**src/rtl/match_sequencer.sv**
```systemverilog
// Best-of-N match sequencer.
// Configures the game engine for each game, collects one move from each player
// per round, issues the move pair to the engine and tallies game results until
// a player has won a majority or all N games have been played.
//
// Handshake: a move transfers on a rising clk edge when pN_valid && pN_ready.
// pN_ready depends only on registered state, never on pN_valid.
module match_sequencer #(
    parameter int CNT_W = 3
) (
    input  logic             clk,
    input  logic             rst,
    input  logic             start,
    input  logic [CNT_W-1:0] num_games,
    input  logic [1:0]       cfg_primo,
    input  logic [1:0]       cfg_secondo,
    input  logic             p1_valid,
    input  logic             p2_valid,
    input  logic [1:0]       p1_move,
    input  logic [1:0]       p2_move,
    output logic             p1_ready,
    output logic             p2_ready,
    output logic             g_inizia,
    output logic [1:0]       g_primo,
    output logic [1:0]       g_secondo,
    input  logic [1:0]       g_manche,
    input  logic [1:0]       g_partita,
    output logic [CNT_W-1:0] wins1,
    output logic [CNT_W-1:0] wins2,
    output logic [CNT_W-1:0] played,
    output logic             busy,
    output logic             match_done,
    output logic [1:0]       match_winner,
    output logic             err_move,
    output logic [2:0]       dbg_state
);

    typedef enum logic [2:0] {
        S_IDLE    = 3'd0,
        S_CFG     = 3'd1,
        S_COLLECT = 3'd2,
        S_ISSUE   = 3'd3,
        S_WAIT    = 3'd4,
        S_TALLY   = 3'd5,
        S_DONE    = 3'd6
    } state_t;

    state_t           state_q, state_d;
    logic [CNT_W-1:0] n_q, n_d;
    logic [1:0]       cfg1_q, cfg1_d;
    logic [1:0]       cfg2_q, cfg2_d;
    logic [1:0]       slot1_q, slot1_d;
    logic [1:0]       slot2_q, slot2_d;
    logic [1:0]       result_q, result_d;
    logic [CNT_W-1:0] wins1_q, wins1_d;
    logic [CNT_W-1:0] wins2_q, wins2_d;
    logic [CNT_W-1:0] played_q, played_d;
    logic [1:0]       winner_q, winner_d;
    logic             err_q, err_d;

    logic [CNT_W-1:0] eff_n;
    logic [CNT_W:0]   need_wins;

    // The per-round result is not needed: games advance on g_partita only.
    logic unused_manche;
    assign unused_manche = ^g_manche;

    // Effective match length is always odd. The maximum 2^CNT_W-1 is odd, so
    // every even request (including max-1) rounds up to at most the maximum.
    always_comb begin
        eff_n = num_games;
        if (num_games == '0) begin
            eff_n = CNT_W'(1);
        end else if (!num_games[0]) begin
            eff_n = num_games + CNT_W'(1);
        end
    end

    // Majority threshold (N+1)/2, one bit wider so N = max cannot overflow.
    assign need_wins = ({1'b0, n_q} + (CNT_W+1)'(1)) >> 1;

    // Next-state, datapath updates and Moore outputs.
    always_comb begin
        state_d    = state_q;
        n_d        = n_q;
        cfg1_d     = cfg1_q;
        cfg2_d     = cfg2_q;
        slot1_d    = slot1_q;
        slot2_d    = slot2_q;
        result_d   = result_q;
        wins1_d    = wins1_q;
        wins2_d    = wins2_q;
        played_d   = played_q;
        winner_d   = winner_q;
        err_d      = 1'b0;
        g_inizia   = 1'b0;
        g_primo    = 2'b00;
        g_secondo  = 2'b00;
        p1_ready   = 1'b0;
        p2_ready   = 1'b0;
        match_done = 1'b0;

        case (state_q)
            S_IDLE: begin
                if (start) begin
                    n_d      = eff_n;
                    cfg1_d   = cfg_primo;
                    cfg2_d   = cfg_secondo;
                    slot1_d  = 2'b00;
                    slot2_d  = 2'b00;
                    wins1_d  = '0;
                    wins2_d  = '0;
                    played_d = '0;
                    winner_d = 2'b00;
                    state_d  = S_CFG;
                end
            end
            S_CFG: begin
                g_inizia  = 1'b1;
                g_primo   = cfg1_q;
                g_secondo = cfg2_q;
                state_d   = S_COLLECT;
            end
            S_COLLECT: begin
                p1_ready = (slot1_q == 2'b00);
                p2_ready = (slot2_q == 2'b00);
                if (slot1_q != 2'b00 && slot2_q != 2'b00) begin
                    state_d = S_ISSUE;
                end
                // A 00 move is consumed but leaves the slot empty.
                if (p1_valid && p1_ready) begin
                    if (p1_move != 2'b00) slot1_d = p1_move;
                    else                  err_d   = 1'b1;
                end
                if (p2_valid && p2_ready) begin
                    if (p2_move != 2'b00) slot2_d = p2_move;
                    else                  err_d   = 1'b1;
                end
            end
            S_ISSUE: begin
                g_primo   = slot1_q;
                g_secondo = slot2_q;
                slot1_d   = 2'b00;
                slot2_d   = 2'b00;
                state_d   = S_WAIT;
            end
            S_WAIT: begin
                if (g_partita != 2'b00) begin
                    result_d = g_partita;
                    state_d  = S_TALLY;
                end else begin
                    state_d  = S_COLLECT;
                end
            end
            S_TALLY: begin
                played_d = played_q + CNT_W'(1);
                if (result_q == 2'b01) wins1_d = wins1_q + CNT_W'(1);
                if (result_q == 2'b10) wins2_d = wins2_q + CNT_W'(1);
                if ({1'b0, wins1_d} >= need_wins || {1'b0, wins2_d} >= need_wins ||
                    played_d == n_q) begin
                    if (wins1_d > wins2_d)      winner_d = 2'b01;
                    else if (wins2_d > wins1_d) winner_d = 2'b10;
                    else                        winner_d = 2'b11;
                    state_d = S_DONE;
                end else begin
                    state_d = S_CFG;
                end
            end
            S_DONE: begin
                match_done = 1'b1;
                state_d    = S_IDLE;
            end
            default: state_d = S_IDLE;
        endcase
    end

    // State and datapath registers with synchronous reset.
    always_ff @(posedge clk) begin
        if (rst) begin
            state_q  <= S_IDLE;
            n_q      <= '0;
            cfg1_q   <= 2'b00;
            cfg2_q   <= 2'b00;
            slot1_q  <= 2'b00;
            slot2_q  <= 2'b00;
            result_q <= 2'b00;
            wins1_q  <= '0;
            wins2_q  <= '0;
            played_q <= '0;
            winner_q <= 2'b00;
            err_q    <= 1'b0;
        end else begin
            state_q  <= state_d;
            n_q      <= n_d;
            cfg1_q   <= cfg1_d;
            cfg2_q   <= cfg2_d;
            slot1_q  <= slot1_d;
            slot2_q  <= slot2_d;
            result_q <= result_d;
            wins1_q  <= wins1_d;
            wins2_q  <= wins2_d;
            played_q <= played_d;
            winner_q <= winner_d;
            err_q    <= err_d;
        end
    end

    assign busy         = (state_q != S_IDLE);
    assign wins1        = wins1_q;
    assign wins2        = wins2_q;
    assign played       = played_q;
    assign match_winner = winner_q;
    assign err_move     = err_q;
    assign dbg_state    = state_q;

endmodule

```
**config.mk**
```make
export PLATFORM = ihp-sg13g2
export DESIGN_NAME = match_sequencer
export DESIGN_NICKNAME = d
export VERILOG_FILES = /design/src/rtl/match_sequencer.sv
export SDC_FILE = /design/constraint.sdc
export NUM_CORES = 1
export LEC_CHECK = 0
export ABC_AREA = 1
export BUFFER_PORTS_ARGS = -buffer_cell sg13g2_buf_4
export CAP_MARGIN = 20
export CORE_MARGIN = 25
export CORE_UTILIZATION = 54
export CTS_CLUSTER_DIAMETER = 120
export DETAILED_ROUTE_END_ITERATION = 8
export PLACE_DENSITY = 0.81
export SYNTH_ARGS = -nofsm -noshare
export SYNTH_HDL_FRONTEND = slang
export SYNTH_SLANG_ARGS = --single-unit
```
**constraint.sdc**
```tcl
create_clock -name clk -period 1.3 [get_ports clk]
set_input_delay 0.13 -clock clk [delete_from_list [all_inputs] [get_ports clk]]
set_output_delay 0.13 -clock clk [all_outputs]
set_load 0.005 [all_outputs]
```
==> out/metrics.cfg, run 1 <==
[final_layout]
drive_above_1_share_pct=20.7
seq_area_um2=1380
finish.net_count=341
antenna_cells=0
multi_input_area_um2=1440
area_growth_pct=33.1
n_fill_cell=258

[routing]
drtPass1Iterations=4
drtAntennaViolNets=0
vias=1673
drt_wl_total_um=6260
drt_iter0_markers=85
drc=0
wl_per_cell_um=19.6
post_drt_via_cell_ratio=5.24

[sta]
grt_setup_unrepaired=true
drv_slew=0
drv_fanout=0
worst_pin_slew_ns=0.197
min_period_ns=1.27
finalCritPeriodShare_pct=97.8
fin_tns_setup_ns=0
fin_hold_ws_ns=0.0967
fmaxAchievable_ghz=0.787
hold_violations=0
fin_ws_ns=0.0286
relSlewSlack_pct=92.2
finClkSkew_ns=0.00362
setup_violations=0

[clock_network]
htreeDepth=2
cts_made_buffers=5
clockBufferDepth=2
cts-root-buf=buf_4
path_clk_slew_ns=0.05
insertion_delay_ns=0.19
clock_sinks=28
cts_tree=built

[critical_path]
cp_cell_sequence=inv_4 > nand3_1 > nor2_2 > nand2_2 > nand2_2 > nand2_2 > nor2_2 > nand3_1 > o21ai_1 > nand2_1 > nor2_2
critPathTopFamily=simple AND/OR/NAND/NOR gates
cp_slowest_cell=dfrbpq_2
crit_type=flop to flop
crit_path_start_kind=flop
crit_required_ns=1.38
reg2reg_slack_ns=0.03
critPathMaxFanout=4
crit_path_max_incr_delay_ns=0.20
arrival_ns=1.35
cp-end-kind=flop
cp_num_buf_inv=1

[placement]
pre_cts_slack_ns=0.0705
place_hpwl_um=5200
io_buffers=40
place_congestion=0.495

[die]
core_um2=5310
fp-row-count=19
die_area_um2=15600
die_h_um=125
io_pins=44
start_util_pct=56.8
taps=0
fp.dieW_um=125

[yosys]
postSynthAreaPerCell_um2=13.0
synth.distinct_cells=21
yosys_warnings=1
synth_seq_cells=28
synth_xor_area_share_pct=1.45
yosys.area_share.simple_pct=30.1
synthCells=231
muxShareOfSynthArea_pct=0
ys_seq_area_share_pct=45.5
synth_comb_area_leader=simple AND/OR/NAND/NOR gates
synth_compound_area_share_pct=15.3
synth_area_um2=3010

[run_status]
status=completed

[global_route]
grt_pass1_wl_um=9990
first_global_vias=1719
grt_start_max_net_pins=8
grt_overflow=0
antenna_found_initial=0
grtUsageTotal_pct=5.58

[power]
vdd_ir_drop_max_mv=6.50
p_per_area_nw_per_um2=630
p_leak_uw=0.103

[run]
drv_cap=0

[hold_path]
hold_class=primary input to flop

layout make-up:
type	instances	area share [%]
timing repair buffer	60	18.1
inverter	34	4.75
sequential	28	34.3
multi-input combinational	164	35.9
tie	28	5.07
clock buffer	5	1.81
final timing paths:
check | start | end | depth (start not counted)
worst min-delay path | rst | dbg_state[0] | 2
worst max-delay path | result_q[1] | dbg_state[0] | 11
worst min register to register | cfg2_q[0] | cfg2_q[0] | 2
worst max register to register | result_q[1] | dbg_state[0] | 11
stage by stage:
stage	cells	power (uW)	utilization (%)	cell area [um2]
after global placement	309	2200	72.9	3870
after CTS	314	2520	74.2	3940
after detailed placement	309	2210	72.9	3870
after global routing	319	2680	75.6	4010
final	319	2530	75.6	4010
after floorplan	258	1880	-	3210
per-layer routing:
| layer | part of all wire [%] | vias to the layer above | track usage, % | routed length (um) |
|---|---|---|---|---|
| Metal5 | 0 | - | 0 | 0 |
| Metal3 | 42 | 26 | 8.80 | 2620 |
| Metal2 | 56 | 730 | 14.1 | 3490 |
| Metal1 | - | 917 | - | - |
| Metal4 | 2.3 | 0 | 0 | 147 |
synth_stat cells:
cell type / n / area [um2]
a21oi_1: 24 / 218
a221oi_1: 1 / 14.5
a22oi_1: 7 / 75.9
and2_1: 1 / 9.07
buf_1: 3 / 21.8
buf_2: 1 / 9.07
dfrbpq_1: 28 / 1370
inv_1: 33 / 180
inv_4: 1 / 10.9
nand2_1: 53 / 385
nand2_2: 4 / 43.5
nand2b_1: 3 / 27.2
nand3_1: 13 / 118
nand4_1: 2 / 21.8
nor2_1: 19 / 138
nor2_2: 6 / 65.3
nor2b_1: 4 / 36.3
nor3_1: 7 / 63.5
o21ai_1: 17 / 154
tiehi: 1 / 7.26
xnor2_1: 3 / 43.5
what timing repair did:
item,4_1_cts,5_1_grt
resized for setup,0,10
hold buffers,0,0
setup buffers,0,5
setup endpoints to repair,0,9
worst register-to-register path: stages, from the launching register on:
cell	delay, ns
dfrbpq_2	0.20
inv_4	0.04
nand3_1	0.15
nor2_2	0.10
nand2_2	0.07
nand2_2	0.06
nand2_2	0.05
nor2_2	0.05
nand3_1	0.15
o21ai_1	0.15
nand2_1	0.08
nor2_2	0.06
flip-flops by register name, indices dropped and copies added (netlist names), 3 cells and up:
signal,count
dbg_state,3
wins1,3
played,3
n_q,3
wins2,3
report_power, final:
part           switching [uW]  total, uW  internal (uW)
Sequential               77.1       1460           1380
Clock                     173        315            142
Combinational             426        755            329
logic make-up after synthesis:
family          after synthesis
compound gates               49
simple gates                112
other cells                   1
xor+xnor                      3
buf+inv                      38
flops                        28
placed cells by master, fill, tap and decap left out:
cell type and n:
nand2_1 51, buf_4 45, inv_1 33, tiehi 28, dfrbpq_1 25, a21oi_1 23, buf_1 19, nor2_1 18
o21ai_1 17, nand3_1 13, a22oi_1 7, nor2_2 7, nand2_2 6, nor3_1 6, nand2b_1 3, xnor2_1 3
nor2b_1 3, dfrbpq_2 3, nand4_1 2, nor3_2 1, nor2b_2 1, inv_4 1, a21oi_2 1, a221oi_1 1
and2_1 1, buf_2 1
Power figures use the tool's default switching activity.
==> run 2, diff against run 1 <==
BUFFER_PORTS_ARGS = default   (was -buffer_cell sg13g2_buf_4)
CORE_UTILIZATION = 62   (was 54)
DONT_BUFFER_PORTS = 1   (was default)
==> run 2 against run 1 <==
  * Clock power down 25%
  * Cell area down 14%
  * Critical path depth up 1
  * Sequential share of layout area up 5.9 points
  * Flip-flop and latch count unchanged
  * Critical endpoint is now match_winner[0]
  * Largest power group unchanged
  * Highest routed layer unchanged
==> out/metrics.cfg, run 2 (synthesis results as in run 1) <==
[clock_network]
clockBufferDepth=2
insertion_delay_ns=0.21
cts-root-buf=buf_2
path_clk_slew_ns=0.07
cts_made_buffers=5
cts_tree=built
clock_sinks=28
htreeDepth=2

[sta]
fmaxAchievable_ghz=0.797
finalCritPeriodShare_pct=96.5
grt_setup_unrepaired=true
min_period_ns=1.25
drv_slew=0
fin_tns_setup_ns=0
hold_violations=0
setup_violations=0
finClkSkew_ns=0.00349
fin_ws_ns=0.0458
worst_pin_slew_ns=0.251
drv_fanout=0
relSlewSlack_pct=90.0

[routing]
drtAntennaViolNets=0
dr_wl_metal3_um=2200
vias=1542
drt_wl_total_um=5720
post_drt_via_cell_ratio=5.49
metal4WireLength_um=191
drtPass1Iterations=4
drt_iter0_markers=102
wl_per_cell_um=20.4
routed.top_layer=Metal4
wl_metal2_um=3330
drc=0

[critical_path]
cp_cell_sequence=inv_4 > nand3_1 > nor2_2 > nand2_2 > nand2_2 > nand2_2 > nor2_2 > nand3_1 > buf_1 > a21oi_2 > nor2_1 > nor2_2
critPathMaxFanout=4
crit_path_max_incr_delay_ns=0.21
cp-end-kind=flop
critPathTopFamily=simple AND/OR/NAND/NOR gates
crit_type=flop to flop
arrival_ns=1.35
crit_required_ns=1.39
cp_slowest_cell=dfrbpq_2
cp_num_buf_inv=2
crit_path_start_kind=flop

[placement]
place_congestion=0.496
io_buffers=0
place_hpwl_um=4490
pre_cts_slack_ns=0.0422

[die]
core_um2=4700
die_area_um2=14300
taps=0
io_pins=44
die_h_um=120
fp-row-count=18
fp.dieW_um=120
start_util_pct=64.1

[final_layout]
layout_commonest_cell=nand2_1
finish.net_count=303
antenna_cells=0
drive_above_1_share_pct=9.25
layout_common_cells=nand2_1, inv_1, tiehi
utilization_pct=73.0
area_growth_pct=13.8

[power]
p_int_uw=1660
vdd_ir_drop_max_mv=9.61
switchingPower_uw=629
clock_power_share_pct=10.4
p_comb_share_pct=25.7
power_uw=2290
p_per_area_nw_per_um2=666
p_sw_share_pct=27.5
p_leak_uw=0.0931
p_seq_share_pct=63.9

[run_status]
status=completed

[global_route]
first_global_vias=1433
grt_overflow=0
antenna_found_initial=0
grt_start_max_net_pins=15
grt_pass1_wl_um=8710
grtUsageTotal_pct=5.54

[hold_path]
hold_class=primary input to flop

[run]
drv_cap=0

## run 2: layer usage
layer,vias up,GRT usage (%)
Metal5,-,0
Metal4,0,0
Metal2,657,15.1
Metal3,41,7.95
Metal1,844,-
## run 2: cell type report
class                   count  area (um2)
multi-input cells         164        1430
flip-flops and latches     28        1380
fillers                   227        1270
tie cells                  28         203
inverters                  34         191
repair buffers             22         181
clock buffers               5        45.4
## run 2: final timing paths
kind	startpoint	endpoint	slack [ns]	cells past startpoint
max	result_q[1]	match_winner[0]	0.05	12
min	p1_move[0]	slot1_q[0]	0.03	2
max reg2reg	result_q[1]	match_winner[0]	0.05	12
min reg2reg	cfg1_q[0]	cfg1_q[0]	0.30	2
## run 2: repair_timing
item,4_1_cts,5_1_grt
setup buffers,0,7
resized for setup,0,8
hold buffers,1,1
setup endpoints to repair,0,9
endpoints found under the hold margin,14,1
## run 2: through the flow
stage | area, um2 | std cells | hold WS, ns
after floorplan | 3210 | 258 | 0.183
after global placement | 3260 | 265 | 0.193
after detailed placement | 3260 | 265 | 0.194
after CTS | 3320 | 271 | 0.0115
after global routing | 3430 | 281 | 0.00749
final | 3430 | 281 | 0.0300
## run 2: power by group through the flow
stage          Sequential, uW  Clock (uW)  Combinational [uW]
3_5_place_dp             1490           0                 559
5_1_grt                  1470         286                 677
6_report                 1460         237                 588
3_3_place_gp             1480           0                 548
4_1_cts                  1460         251                 567
2_1_floorplan            1450           0                 426
==> run 3, diff against run 2 <==
ABC_CLOCK_PERIOD_IN_PS = 1300   (was default)
CORE_ASPECT_RATIO = 1.2   (was default)
SETUP_SLACK_MARGIN = 0.15   (was default)
==> run 3 against run 2 <==
  * Flip-flop and latch count unchanged
  * Critical endpoint is now dbg_state[0]
  * Maximum frequency fell by 4.2%
  * Global-route usage increased by 0.63 points
  * Worst setup slack worse by 0.055 ns
  * Non-clock buffer count increased by 8
  * Clock skew rose by 0.0026 ns
  * Via count rose by 6.7%
  * Combinational power grew 12%
  * Register-to-register slack got worse by 0.06 ns
  * The flow now finishes with violations (hold timing, setup timing)
  * Die area grew 0.20%
==> out/metrics.cfg, run 3 (synthesis results as in run 1) <==
[final_layout]
layout_common_cells=nand2_1, inv_1, tiehi
area_growth_pct=18.1
drive_above_1_share_pct=13.8
antenna_cells=0
finish.net_count=311
layout_commonest_cell=nand2_1

[sta]
drv_slew=0
worst_pin_slew_ns=0.317
grt_setup_unrepaired=true
fin_tns_setup_ns=-0.00949
hold_violations=14
finClkSkew_ns=0.00610
fmaxAchievable_ghz=0.764
finalCritPeriodShare_pct=101
fin_ws_ns=-0.00949
min_period_ns=1.31
fin_hold_ws_ns=-0.0190
setup_violations=1
drv_fanout=0
relSlewSlack_pct=87.4

[global_route]
grtUsageTotal_pct=6.17
grt_pass1_wl_um=9680
grt_start_max_net_pins=17
first_global_vias=1550
grt_overflow=0
antenna_found_initial=0

[critical_path]
cp_cell_sequence=inv_4 > nand3_1 > nor2_2 > nand2_2 > buf_1 > nand2_2 > nand2_2 > nor2_2 > nand3_1 > buf_4 > o21ai_1 > nand2_1 > nor2_2
crit_type=flop to flop
critPathTopFamily=simple AND/OR/NAND/NOR gates
arrival_ns=1.39
cp_slowest_cell=dfrbpq_2
crit_required_ns=1.38
cp-end-kind=flop
cp_num_buf_inv=3
crit_path_start_kind=flop
crit_path_max_incr_delay_ns=0.20
critPathMaxFanout=4

[routing]
wl_per_cell_um=21.4
metal4WireLength_um=305
drt_iter0_markers=72
routed.top_layer=Metal4
drc=0
drtPass1Iterations=4
dr_wl_metal3_um=2570
vias=1645
drtAntennaViolNets=0
post_drt_via_cell_ratio=5.69
drt_wl_total_um=6180
wl_metal2_um=3300

[die]
io_pins=44
die_area_um2=14400
taps=0
fp-row-count=19
fp.dieW_um=114
die_h_um=126
start_util_pct=66.7
core_um2=4520

[run_status]
violations=hold timing, setup timing
status=finished with violations

[placement]
place_hpwl_um=4660
pre_cts_slack_ns=0.0437
place_congestion=0.501
io_buffers=0

[clock_network]
htreeDepth=2
cts_tree=built
cts-root-buf=buf_4
clockBufferDepth=2
insertion_delay_ns=0.20
clock_sinks=28
cts_made_buffers=5
path_clk_slew_ns=0.05

[run]
drv_cap=0

[power]
vdd_ir_drop_max_mv=8.45
p_per_area_nw_per_um2=688
p_leak_uw=0.0735

[hold_path]
hold_class=primary input to flop

## run 3: repair_timing
action	in CTS	in global routing
setup endpoints to repair	9	29
resized for setup	12	10
pin swaps	5	3
hold endpoints to repair	14	14
setup buffers	15	3
## run 3: worst paths after layout
check / start / endpoint / slack, ns / depth (start not counted)
setup / recovery: result_q[1] / dbg_state[0] / -0.009 / 13
hold / removal: rst / wins2[0] / -0.02 / 1
setup reg to reg: result_q[1] / dbg_state[0] / -0.009 / 13
hold reg to reg: cfg2_q[1] / cfg2_q[1] / 0.30 / 2
## run 3: area by class of cell
| type | instances | area, um2 |
|---|---|---|
| clock buffers | 5 | 72.6 |
| multi-input cells | 164 | 1480 |
| repair buffers | 30 | 238 |
| fillers | 213 | 956 |
| flip-flops and latches | 28 | 1380 |
| tie cells | 28 | 203 |
| inverters | 34 | 192 |
## run 3: report_power, final
| group | internal [uW] | switching, uW | total [uW] |
|---|---|---|---|
| logic | 239 | 420 | 659 |
| clock network | 142 | 176 | 319 |
| registers | 1380 | 91.1 | 1470 |
| total | 1760 | 688 | 2450 |
## run 3: per-layer routing
| metal | track usage [%] | up-vias |
|---|---|---|
| Metal1 | - | 857 |
| Metal2 | 16.8 | 746 |
| Metal3 | 8.62 | 42 |
| Metal4 | 0.231 | 0 |
| Metal5 | 0 | - |
## run 3: metrics by stage
step                      hold WS, ns  cells  utilization, %  total power (uW)  area [um2]
after global placement          0.193    266            72.5              2050        3270
after floorplan                 0.183    258               -              1880        3210
after CTS                     -0.0180    286            77.6              2420        3510
after detailed placement        0.196    266            72.5              2060        3270
final                         -0.0190    289            78.8              2450        3560
after global routing          -0.0290    289            78.8              2590        3560
